## config.mk

```make
export PLATFORM = ihp-sg13g2
export DESIGN_NAME = pipe_muldiv_ctrl
export DESIGN_NICKNAME = d
export VERILOG_FILES = /design/src/rtl/pipe_muldiv_ctrl.sv
export SDC_FILE = /design/constraint.sdc
export NUM_CORES = 1
export LEC_CHECK = 0
export ABC_CLOCK_PERIOD_IN_PS = 2100
export BUFFER_PORTS_ARGS = -buffer_cell sg13g2_buf_2
export CELL_PAD_IN_SITES_DETAIL_PLACEMENT = 0
export CELL_PAD_IN_SITES_GLOBAL_PLACEMENT = 1
export CORE_MARGIN = 20
export CORE_UTILIZATION = 43
export CTS_CLUSTER_DIAMETER = 150
export DETAILED_ROUTE_END_ITERATION = 10
export HOLD_SLACK_MARGIN = 0.08
export PLACE_DENSITY = 0.79
export SLEW_MARGIN = 20
export SYNTH_ARGS = -nofsm -noshare
export SYNTH_HDL_FRONTEND = slang
export SYNTH_SLANG_ARGS = --single-unit
```

## constraint.sdc

```tcl
create_clock -name clk -period 2.1 [get_ports clk]
set_input_delay 0.105 -clock clk [delete_from_list [all_inputs] [get_ports clk]]
set_output_delay 0.105 -clock clk [all_outputs]
set_load 0.01 [all_outputs]
```

## src/rtl/pipe_muldiv_ctrl.sv

```systemverilog
// pipe_muldiv_ctrl: iterative MIPS-style mul/div unit with HI/LO registers.
// Ports: clk, rst_n (async low), start/op/a/b request, flush abort,
//        busy (stall), done (result pulse), hi/lo register contents.
module pipe_muldiv_ctrl #(
    parameter int XLEN = 32
) (
    input  logic            clk,
    input  logic            rst_n,
    input  logic            start,
    input  logic [2:0]      op,
    input  logic [XLEN-1:0] a,
    input  logic [XLEN-1:0] b,
    input  logic            flush,
    output logic            busy,
    output logic            done,
    output logic [XLEN-1:0] hi,
    output logic [XLEN-1:0] lo
);

    localparam int W = XLEN;

    localparam logic [1:0] S_IDLE = 2'd0;
    localparam logic [1:0] S_PREP = 2'd1;
    localparam logic [1:0] S_CALC = 2'd2;
    localparam logic [1:0] S_FIX  = 2'd3;

    logic [1:0]     state;
    logic [4:0]     cnt;
    logic           is_div;
    logic           is_sgn;
    logic [W-1:0]   ra;
    logic [W-1:0]   rb;
    logic [W-1:0]   opnd;
    logic [2*W-1:0] acc;
    logic           neg_q;
    logic           neg_r;
    logic           dz;
    logic           done_q;
    logic [W-1:0]   hi_q;
    logic [W-1:0]   lo_q;

    logic [W-1:0]   abs_a;
    logic [W-1:0]   abs_b;
    logic [W:0]     msum;
    logic [2*W-1:0] mul_nxt;
    logic [W:0]     rsh;
    logic [W:0]     dif;
    logic           dq;
    logic [2*W-1:0] div_nxt;
    logic [2*W-1:0] prod;
    logic [W-1:0]   quo;
    logic [W-1:0]   rem;
    logic [W-1:0]   fix_hi;
    logic [W-1:0]   fix_lo;

    assign busy = (state != S_IDLE);
    assign done = done_q;
    assign hi   = hi_q;
    assign lo   = lo_q;

    always_comb begin
        abs_a = (is_sgn && ra[W-1]) ? -ra : ra;
        abs_b = (is_sgn && rb[W-1]) ? -rb : rb;

        // Multiply: multiplier sits in the low half and is shifted out
        // while the partial product grows into the high half.
        msum    = {1'b0, acc[2*W-1:W]} + (acc[0] ? {1'b0, opnd} : '0);
        mul_nxt = {msum, acc[W-1:1]};

        // Restoring divide: remainder high, quotient bits enter at bit 0.
        rsh     = {acc[2*W-1:W], acc[W-1]};
        dif     = rsh - {1'b0, opnd};
        dq      = ~dif[W];
        div_nxt = {(dq ? dif[W-1:0] : rsh[W-1:0]), acc[W-2:0], dq};

        prod = neg_q ? -acc : acc;
        quo  = neg_q ? -acc[W-1:0] : acc[W-1:0];
        rem  = neg_r ? -acc[2*W-1:W] : acc[2*W-1:W];

        fix_hi = prod[2*W-1:W];
        fix_lo = prod[W-1:0];
        if (is_div) begin
            fix_hi = rem;
            fix_lo = quo;
            // Zero divisor: fixed all-ones quotient, raw dividend remainder.
            if (dz) begin
                fix_hi = ra;
                fix_lo = '1;
            end
        end
    end

    always_ff @(posedge clk or negedge rst_n) begin
        if (!rst_n) begin
            state  <= S_IDLE;
            cnt    <= '0;
            is_div <= 1'b0;
            is_sgn <= 1'b0;
            ra     <= '0;
            rb     <= '0;
            opnd   <= '0;
            acc    <= '0;
            neg_q  <= 1'b0;
            neg_r  <= 1'b0;
            dz     <= 1'b0;
            done_q <= 1'b0;
            hi_q   <= '0;
            lo_q   <= '0;
        end else begin
            done_q <= 1'b0;
            if (flush && state != S_IDLE) begin
                state <= S_IDLE;
            end else begin
                unique case (state)
                    S_IDLE: begin
                        if (start && !flush) begin
                            if (!op[2]) begin
                                is_div <= op[1];
                                is_sgn <= ~op[0];
                                ra     <= a;
                                rb     <= b;
                                state  <= S_PREP;
                            end else if (op[1:0] == 2'b00) begin
                                hi_q <= a;
                            end else if (op[1:0] == 2'b01) begin
                                lo_q <= a;
                            end
                        end
                    end
                    S_PREP: begin
                        opnd  <= is_div ? abs_b : abs_a;
                        acc   <= {{W{1'b0}}, (is_div ? abs_a : abs_b)};
                        neg_q <= is_sgn & (ra[W-1] ^ rb[W-1]);
                        neg_r <= is_sgn & ra[W-1];
                        dz    <= is_div & (rb == '0);
                        cnt   <= '0;
                        state <= S_CALC;
                    end
                    S_CALC: begin
                        acc <= is_div ? div_nxt : mul_nxt;
                        cnt <= cnt + 5'd1;
                        if (cnt == 5'd31) state <= S_FIX;
                    end
                    S_FIX: begin
                        hi_q   <= fix_hi;
                        lo_q   <= fix_lo;
                        done_q <= 1'b1;
                        state  <= S_IDLE;
                    end
                    default: state <= S_IDLE;
                endcase
            end
        end
    end

endmodule

```

# Yosys cells after proc, flatten, opt, wreduce, memory -nomap -nowiden
# Cells that the tools add are included.
# word_totals
reg_bits,237
wordCells,92
# classes
add_sub_neg,8
n_eq_ne,13
mux,32
bitwise,8
n_reduce_logical,17
# op_table
operator,count
32-bit two-way mux,19
64-bit two-way mux,2
32-bit negation,4
32-bit case mux with 2 select lines,2
64-bit case mux with 2 select lines,1
64-bit negation,1
32-bit by 32-bit adder with 33-bit output,1
33-bit by 32-bit subtractor with 33-bit output,1
32-bit zero test,1
2-bit != test (second input constant),5
5-bit case mux with 2 select lines,1
3-bit != test (second input constant),3
2-bit two-way mux,4
2-bit case mux with 4 select lines,1
6-bit AND reduction,1
2-bit nonzero test,3
5-bit by 1-bit adder with 5-bit output (second input constant),1
5-bit equality test (second input constant),1
5-bit AND reduction,1
2-bit by 1-bit equality test with 1-bit output (second input constant),2
2-bit equality test (second input constant),2
1-bit logical AND,4
2-bit zero test,2
1-bit NOT,4
7 further kinds,11

# Depth between registers and ports, before layout
# Gate-level depths: netlist (run 1).
# logic_depth
ltp_word,6
depth_mapped,18
mapped_depth_nobuf,12

# Least setup slack after synthesis (run 1)
# OpenSTA, ideal clock, no wires.
# synth_path
kind,reg2reg
from,register rb[1]
to,register acc[29]
setup_time_ps,122
arrival_time_ps,2094
path_slack_ps,-115
path_stages_with_launch,17
n_path_buf,5
cell_sequence,dfrbpq_1 > buf_8 > or4_1 > buf_4 > nor4_2 > nand4_1 > buf_4 > nor3_2 > nand3b_1 > buf_4 > or4_1 > buf_4 > nor3_2 > a21oi_2 > xor2_1 > mux4_1 > mux2_1
# synth_via
elab_chain_len,4
# synth_rtl
element,line_no,text
start: declaration,32,logic [W-1:0] rb;
start signal: assignment,100,rb <= '0;
start signal: assignment,121,rb <= b;
32-bit negation,63,abs_b = (is_sgn && rb[W-1]) ? -rb : rb;
32-bit two-way mux,63,
32-bit two-way mux,132,"acc <= {{W{1'b0}}, (is_div ? abs_a : abs_b)};"
64-bit case mux with 2 select lines,114,unique case (state)
end signal: assignment,132,
end signal: assignment,140,acc <= is_div ? div_nxt : mul_nxt;
end: declaration,34,logic [2*W-1:0] acc;
# No other way between the ends.
# A chain may end at the register's enable or synchronous reset.

# Final worst setup path (run 1)
# layout_path
from,register opnd[2]
to,register acc[46]
# layout_via
elab_chain_len,4
elab_cells_between_ends,6
classes_between,2 x add/sub; 4 x mux
# layout_rtl
element,line_no,text
start: declaration,33,logic [W-1:0] opnd;
start signal: assignment,131,opnd <= is_div ? abs_b : abs_a;
33-bit by 32-bit subtractor with 33-bit output or 32-bit two-way mux (tied branches),"72, 67",
32-bit two-way mux or 32-bit by 32-bit adder with 33-bit output (tied branches),"74, 67",
64-bit two-way mux (*),140,
64-bit case mux with 2 select lines (*),114,
# Mark *: on every way between the ends. The rest lies on a longest branch, timed or not.

==> flow_results.xml, run 1 <==
<?xml version="1.0" encoding="UTF-8"?>
<metrics>
  <group name="clock_network">
    <metric name="cts_sinks" unit="">237</metric>
    <metric name="ctsHtreeMaxLevel" unit="">3</metric>
    <metric name="clk_path_buf_depth" unit="">3</metric>
    <metric name="tritoncts_buffer_count" unit="">39</metric>
    <metric name="insertion_delay" unit="ns">0.27</metric>
    <metric name="clock-root-buffer" unit="">buf_16</metric>
    <metric name="clock_tree_from_tritoncts" unit="">done</metric>
    <metric name="clk_pin_slew_worst_paths" unit="ns">0.03</metric>
  </group>
  <group name="setup_path">
    <metric name="r2r.worst_path.cells" unit="">17</metric>
    <metric name="launch_point_of_the_worst_reg_to_reg_path" unit="">opnd[2]</metric>
    <metric name="path_cells" unit="">nand2b_1 &gt; o21ai_1 &gt; buf_1 &gt; a221oi_1 &gt; buf_2 &gt; o21ai_1 &gt; a21o_2 &gt; a221oi_1 &gt; buf_2 &gt; a21o_1 &gt; a221oi_1 &gt; a21oi_2 &gt; buf_8 &gt; buf_16 &gt; nor4_2 &gt; xnor2_1 &gt; o21ai_1</metric>
    <metric name="critical-path-slowest-cell" unit="">a221oi_1</metric>
    <metric name="critical_path_arrival" unit="ns">2.49</metric>
    <metric name="worst-path-max-fanout" unit="">5</metric>
    <metric name="crit_type" unit="">reg2reg</metric>
    <metric name="worst_r2r_endpoint" unit="">acc[46]</metric>
    <metric name="critPathRequiredTime" unit="ns">2.23</metric>
    <metric name="endpoint_kind" unit="">flip-flop</metric>
    <metric name="r2r_slack" unit="ns">-0.25</metric>
    <metric name="slowest_delay" unit="ns">0.24</metric>
    <metric name="cp-start-kind" unit="">flip-flop</metric>
  </group>
  <group name="detailed_routing">
    <metric name="avgRoutedWirePerCell" unit="µm">31.5</metric>
    <metric name="detailedRoute.firstIterationViolations" unit="">1678</metric>
    <metric name="drc" unit="">0</metric>
    <metric name="vias_cell" unit="">6.66</metric>
    <metric name="final_wl" unit="mm">105</metric>
    <metric name="drtPass1Iterations" unit="">5</metric>
    <metric name="drtAntennaViolNets" unit="">0</metric>
    <metric name="dr_total_vias" unit="">22100</metric>
  </group>
  <group name="run_status">
    <metric name="failing_checks" unit="">negative setup slack</metric>
    <metric name="run_status" unit="">complete, but fails checks</metric>
  </group>
  <group name="place">
    <metric name="routabilityCongestion" unit="">0.547</metric>
    <metric name="io_buffer_count" unit="">136</metric>
    <metric name="place.detailed.hpwl" unit="mm">82.5</metric>
    <metric name="place_inst" unit="">3102</metric>
  </group>
  <group name="layout">
    <metric name="flow.area_growth_from_synthesis" unit="%">23.3</metric>
    <metric name="layout-drive-gt1-share" unit="">0.139</metric>
    <metric name="antenna_diode_count" unit="">0</metric>
    <metric name="fin_util" unit="">0.540</metric>
    <metric name="nets_finish" unit="">3390</metric>
    <metric name="stdcell_count" unit="">3320</metric>
    <metric name="final_cell_mix" unit="">buf_1, o21ai_1, nand2_1, dfrbpq_1, buf_2</metric>
    <metric name="layout.cells.most_common" unit="">buf_1</metric>
    <metric name="fillCellCount" unit="">4650</metric>
  </group>
  <group name="grt">
    <metric name="first_global_vias" unit="">21400</metric>
    <metric name="antenna_found_initial" unit="">0</metric>
    <metric name="maximum_number_of_pins_on_one_net_before_global_route_repair" unit="">9</metric>
    <metric name="grt_pass1_wl" unit="mm">155</metric>
    <metric name="global_route.usage.total" unit="">0.123</metric>
    <metric name="grt.overflow.total" unit="">0</metric>
  </group>
  <group name="sta">
    <metric name="postLayoutSetupSlackWorst" unit="ns">-0.252</metric>
    <metric name="finalSetupViolations" unit="">71</metric>
    <metric name="skew" unit="ns">0.00872</metric>
    <metric name="fmax" unit="GHz">0.425</metric>
    <metric name="timing_worst_slew_pin_value" unit="ns">0.577</metric>
    <metric name="rsz0062_at_grt" unit="">yes</metric>
    <metric name="drv_slew" unit="">0</metric>
    <metric name="drv_fanout" unit="">0</metric>
    <metric name="final_min_period_over_clock_period" unit="">1.12</metric>
    <metric name="slew-limit-headroom" unit="">0.770</metric>
    <metric name="final_period_minus_worst_setup_slack" unit="ns">2.35</metric>
    <metric name="final_hold_violation_count" unit="">0</metric>
  </group>
  <group name="die">
    <metric name="floorplan.rows" unit="">75</metric>
    <metric name="die_area" unit="mm²">0.108</metric>
    <metric name="placeableCoreArea" unit="mm²">0.0818</metric>
    <metric name="die_x" unit="µm">329</metric>
    <metric name="initial_utilization" unit="">0.438</metric>
    <metric name="num_tap_cells" unit="">0</metric>
    <metric name="floorplan.die.height" unit="µm">329</metric>
    <metric name="design.portCount" unit="">137</metric>
  </group>
  <group name="logic_synthesis">
    <metric name="post_synthesis_cell_type_count" unit="">36</metric>
    <metric name="syn_area" unit="mm²">0.0359</metric>
    <metric name="synth_seq_cells" unit="">237</metric>
    <metric name="synth.avg_cell_area" unit="µm²">13.4</metric>
    <metric name="netlist.top_cell.by_area" unit="">dfrbpq_1</metric>
    <metric name="synthesis.nets" unit="">2750</metric>
    <metric name="syn-instance-count" unit="">2679</metric>
    <metric name="synthDominantCellAreaShare" unit="">0.324</metric>
    <metric name="dominantRegCellSynth" unit="">dfrbpq_1</metric>
    <metric name="synth_seq_area_share" unit="">0.324</metric>
    <metric name="cell_types_with_the_largest_area_share_after_synthesis" unit="">dfrbpq_1, o21ai_1, xnor2_1</metric>
    <metric name="synth_warnings" unit="">1</metric>
  </group>
  <group name="min_path">
    <metric name="min_delay_path_depth" unit="">4</metric>
    <metric name="min_to" unit="">state[0]</metric>
    <metric name="tightest_hold_check_type" unit="">in2reg</metric>
    <metric name="holdCritStartpoint" unit="">op[2]</metric>
  </group>
  <group name="job">
    <metric name="max-cap-violations" unit="">0</metric>
  </group>
  <group name="pwr">
    <metric name="power_density" unit="mW/mm²">629</metric>
    <metric name="report.power.total" unit="mW">27.8</metric>
    <metric name="leakage" unit="nW">2620</metric>
    <metric name="max-vdd-ir-drop" unit="µV">23300</metric>
  </group>
</metrics>
state kept, by name, indices dropped and copies added, names as in the netlist:
name,count
acc,64
ra,32
opnd,32
rb,32
dz,1
done,1
hi,32
is_div,1
cnt,5
is_sgn,1
lo,32
state,2
neg_q,1
neg_r,1
logic make-up after synthesis:
logic type / Yosys count / synth area share
buf+inv: 476 / 0.100
simple gates: 876 / 0.212
flops: 237 / 0.324
xor+xnor: 198 / 0.0802
compound gates: 776 / 0.217
mux: 116 / 0.0665
through the flow:
stage | cell area, µm² | worst slack, ns | TNS, ns | hold slack, ns
finish | 44200 | -0.252 | -8.92 | 0.142
global route | 44200 | -0.398 | -20.65 | 0.137
CTS | 43300 | -0.120 | -3.19 | 0.0970
detailed placement | 39200 | -0.491 | -10.83 | 0.270
global placement | 39200 | -0.212 | -5.02 | 0.266
floorplan | 35900 | -0.0553 | -0.0553 | 0.201
worst max-delay path by stage:
| stage | from | depth (start not counted) | to | slack, ns |
|---|---|---|---|---|
| detailed placement | acc[0] | 16 | acc[63] | -0.49 |
| finish | opnd[2] | 17 | acc[46] | -0.25 |
| floorplan | rb[1] | 16 | acc[29] | -0.06 |
| CTS | acc[41] | 15 | acc[57] | -0.12 |
| global route | opnd[2] | 17 | acc[46] | -0.40 |
| global placement | acc[43] | 15 | acc[61] | -0.21 |
final cells by class:
class | count | area, µm² | share of cell area
clock buffers | 42 | 1880 | 0.0426
inverters | 120 | 655 | 0.0148
multi-input cells | 1966 | 21300 | 0.482
flip-flops and latches | 237 | 11600 | 0.263
repair buffers | 955 | 8730 | 0.197
what timing repair did:
action | CTS | global route
resized for setup | 87 | 119
setup endpoints to repair | 80 | 99
pin swaps | 67 | 116
endpoints found under the hold margin | 75 | 0
hold buffers | 67 | 0
setup buffers | 83 | 61
metal layers:
layer	wire length, µm	GRT usage
Metal3	45400	0.191
Metal2	50800	0.299
Metal4	8290	0.0123
Metal5	141	0
cell usage after synthesis, types with 8 or more instances:
cell type and instances:
nor4_2 8, buf_1 279, or4_1 17, dfrbpq_1 237
nor3_2 8, nor2_1 191, nand2_1 253, a21oi_1 189
buf_2 44, nand3b_1 11, and3_1 11, nor3_1 82
or3_1 10, nand3_1 56, o21ai_1 387, buf_4 28
and2_1 35, nand2b_1 69, or2_1 27, nor2b_1 47
a22oi_1 69, a221oi_1 68, nor4_1 29, inv_1 120
nand4_1 16, mux2_1 102, a21o_1 61, mux4_1 14
xnor2_1 141, xor2_1 57
report_power, final:
part	total [mW]	switching, mW	internal (mW)
logic	14.3	8.21	6.06
registers	9.15	0.999	8.15
clock network	4.38	1.50	2.88
critical path, delay by kind of cell (launching register included):
kind / cells / cell delay, ns
simple gates: 2 / 0.23
compound gates: 9 / 1.15
buf+inv: 5 / 0.50
xor+xnor: 1 / 0.12
flops: 1 / 0.20
No activity file was read; power rests on OpenSTA's default activity.
==> inputs of run 2 (changes only) <==
==> constraint.sdc (replaced) <==
create_clock -name clk -period 2.1 [get_ports clk]
set_input_delay 0.42 -clock clk [delete_from_list [all_inputs] [get_ports clk]]
set_output_delay 0.42 -clock clk [all_outputs]
set_load 0.01 [all_outputs]
==> flow_results.xml, run 2 (synthesis results as in run 1) <==
<?xml version="1.0" encoding="UTF-8"?>
<metrics>
  <group name="run_status">
    <metric name="run_status" unit="">complete, but fails checks</metric>
    <metric name="failing_checks" unit="">negative setup slack</metric>
  </group>
  <group name="sta">
    <metric name="slew-limit-headroom" unit="">0.778</metric>
    <metric name="total_negative_slack_for_setup_checks" unit="ns">-8.36</metric>
    <metric name="holdWs" unit="ns">0.289</metric>
    <metric name="final_min_period_over_clock_period" unit="">1.11</metric>
    <metric name="timing_worst_slew_pin_value" unit="ns">0.557</metric>
    <metric name="postLayoutSetupSlackWorst" unit="ns">-0.237</metric>
    <metric name="drv_slew" unit="">0</metric>
    <metric name="finalSetupViolations" unit="">74</metric>
    <metric name="rsz0062_at_grt" unit="">yes</metric>
    <metric name="fmax" unit="GHz">0.428</metric>
    <metric name="final_hold_violation_count" unit="">0</metric>
    <metric name="skew" unit="ns">0.0102</metric>
    <metric name="final_period_minus_worst_setup_slack" unit="ns">2.34</metric>
    <metric name="drv_fanout" unit="">0</metric>
  </group>
  <group name="grt">
    <metric name="antenna_found_initial" unit="">0</metric>
    <metric name="first_global_vias" unit="">20900</metric>
    <metric name="grt_pass1_wl" unit="mm">152</metric>
    <metric name="maximum_number_of_pins_on_one_net_before_global_route_repair" unit="">9</metric>
    <metric name="global_route.usage.total" unit="">0.120</metric>
    <metric name="grt.overflow.total" unit="">0</metric>
  </group>
  <group name="pwr">
    <metric name="leakage" unit="nW">2650</metric>
    <metric name="report.power.total" unit="mW">28.2</metric>
    <metric name="sw_frac_of_total" unit="">0.383</metric>
    <metric name="p_switching" unit="mW">10.8</metric>
    <metric name="power.sequential.fraction" unit="">0.326</metric>
    <metric name="power_density" unit="mW/mm²">651</metric>
    <metric name="p_int" unit="mW">17.4</metric>
    <metric name="max-vdd-ir-drop" unit="µV">34900</metric>
    <metric name="power.share.combinational" unit="">0.518</metric>
    <metric name="clockPowerShare" unit="">0.155</metric>
  </group>
  <group name="clock_network">
    <metric name="cts-hold-fix-buffers" unit="">0</metric>
    <metric name="clk_pin_slew_worst_paths" unit="ns">0.03</metric>
    <metric name="clock-root-buffer" unit="">buf_16</metric>
    <metric name="clk_path_buf_depth" unit="">3</metric>
    <metric name="clock_tree_from_tritoncts" unit="">done</metric>
    <metric name="tritoncts_buffer_count" unit="">39</metric>
    <metric name="cts_sinks" unit="">237</metric>
    <metric name="insertion_delay" unit="ns">0.27</metric>
    <metric name="ctsHtreeMaxLevel" unit="">3</metric>
  </group>
  <group name="setup_path">
    <metric name="path_cells" unit="">nor2b_2 &gt; nor3_2 &gt; a221oi_1 &gt; o21ai_1 &gt; a21o_2 &gt; a221oi_1 &gt; buf_2 &gt; a21o_1 &gt; a221oi_1 &gt; buf_2 &gt; and3_2 &gt; buf_16 &gt; buf_8 &gt; nor3_2 &gt; xnor2_1 &gt; a21o_1</metric>
    <metric name="worst-path-max-fanout" unit="">6</metric>
    <metric name="slowest_delay" unit="ns">0.23</metric>
    <metric name="cpLargestDelayFamily" unit="">compound AO/OA/AOI/OAI gates</metric>
    <metric name="endpoint_kind" unit="">flip-flop</metric>
    <metric name="critical-path-top-cell-by-count" unit="">a221oi_1</metric>
    <metric name="crit_type" unit="">reg2reg</metric>
    <metric name="cp-start-kind" unit="">flip-flop</metric>
    <metric name="critical_path_arrival" unit="ns">2.48</metric>
    <metric name="critPathRequiredTime" unit="ns">2.24</metric>
    <metric name="worst-path-buf-inv" unit="">4</metric>
    <metric name="critical-path-slowest-cell" unit="">dfrbpq_2</metric>
  </group>
  <group name="detailed_routing">
    <metric name="final_wl" unit="mm">103</metric>
    <metric name="detailedRoute.firstIterationViolations" unit="">1549</metric>
    <metric name="drtAntennaViolNets" unit="">0</metric>
    <metric name="drc" unit="">0</metric>
    <metric name="drtPass1Iterations" unit="">5</metric>
    <metric name="avgRoutedWirePerCell" unit="µm">31.6</metric>
    <metric name="vias_cell" unit="">6.73</metric>
    <metric name="dr_total_vias" unit="">21800</metric>
  </group>
  <group name="layout">
    <metric name="stdcell_count" unit="">3243</metric>
    <metric name="flow.area_growth_from_synthesis" unit="%">20.8</metric>
    <metric name="fin_util" unit="">0.530</metric>
    <metric name="nets_finish" unit="">3313</metric>
    <metric name="largest_register_ff_count" unit="">64</metric>
    <metric name="layout.cells.most_common" unit="">buf_1</metric>
    <metric name="layout.cell_area.non_filler" unit="mm²">0.0433</metric>
    <metric name="final_cell_mix" unit="">buf_1, o21ai_1, nand2_1, dfrbpq_1, buf_2</metric>
    <metric name="registers.top_by_ff_count" unit="">acc</metric>
    <metric name="antenna_diode_count" unit="">0</metric>
    <metric name="layout-drive-gt1-share" unit="">0.146</metric>
  </group>
  <group name="die">
    <metric name="die_x" unit="µm">329</metric>
    <metric name="die_area" unit="mm²">0.108</metric>
    <metric name="num_tap_cells" unit="">0</metric>
    <metric name="design.portCount" unit="">137</metric>
    <metric name="initial_utilization" unit="">0.438</metric>
    <metric name="floorplan.rows" unit="">75</metric>
    <metric name="placeableCoreArea" unit="mm²">0.0818</metric>
    <metric name="floorplan.die.height" unit="µm">329</metric>
  </group>
  <group name="place">
    <metric name="placed_cell_area" unit="mm²">0.0394</metric>
    <metric name="place.detailed.hpwl" unit="mm">82.9</metric>
    <metric name="io_buffer_count" unit="">136</metric>
    <metric name="place_inst" unit="">3114</metric>
    <metric name="detailedPlace.worstSlack" unit="ns">-0.280</metric>
    <metric name="routabilityCongestion" unit="">0.543</metric>
  </group>
  <group name="min_path">
    <metric name="tightest_hold_check_type" unit="">reg2reg</metric>
  </group>
  <group name="job">
    <metric name="max-cap-violations" unit="">0</metric>
  </group>
</metrics>
-- run 2: final timing paths --
| check | start | to | slack (ns) | cells past startpoint |
|---|---|---|---|---|
| min | hi[7] | hi[7] | 0.29 | 2 |
| min reg2reg | hi[7] | hi[7] | 0.29 | 2 |
| max in group asynchronous | rst_n | lo[10] | 0.89 | 4 |
| max | acc[34] | acc[51] | -0.24 | 16 |
| max reg2reg | acc[34] | acc[51] | -0.24 | 16 |
| min in group asynchronous | rst_n | acc[16] | 0.64 | 2 |
-- run 2: layout make-up --
type                    count  area, µm²
fillers                  4755      38500
multi-input cells        1966      21400
flip-flops and latches    237      11600
repair buffers            878       7780
clock buffers              42       1880
inverters                 120        655
-- run 2: metal layers --
metal,vias to the layer above,wire length [µm],global-route usage
Metal2,10200,50500,0.297
Metal5,-,68,0
Metal1,10500,-,-
Metal4,14,7240,0.00596
Metal3,1076,44800,0.188
-- run 2: repair_timing --
action | CTS | global route
setup endpoints to repair | 80 | 100
pin swaps | 83 | 109
setup buffers | 65 | 39
resized for setup | 134 | 95
-- run 2: power groups by stage --
| stage | Clock [mW] | Sequential [mW] | Combinational (mW) |
|---|---|---|---|
| 5_1_grt | 4.54 | 9.33 | 15.8 |
| 3_3_place_gp | 0 | 9.12 | 12.5 |
| 2_1_floorplan | 0 | 8.50 | 9.05 |
| 4_1_cts | 4.38 | 9.17 | 13.7 |
| 3_5_place_dp | 0 | 9.18 | 12.7 |
| 6_report | 4.38 | 9.20 | 14.6 |
-- run 2: worst register-to-register path: stages (launching register included) --
cell,delay (ns)
dfrbpq_2,0.23
nor2b_2,0.14
nor3_2,0.06
a221oi_1,0.23
o21ai_1,0.13
a21o_2,0.16
a221oi_1,0.13
buf_2,0.13
a21o_1,0.13
a221oi_1,0.08
buf_2,0.12
and3_2,0.14
buf_16,0.11
buf_8,0.08
nor3_2,0.11
xnor2_1,0.12
a21o_1,0.13
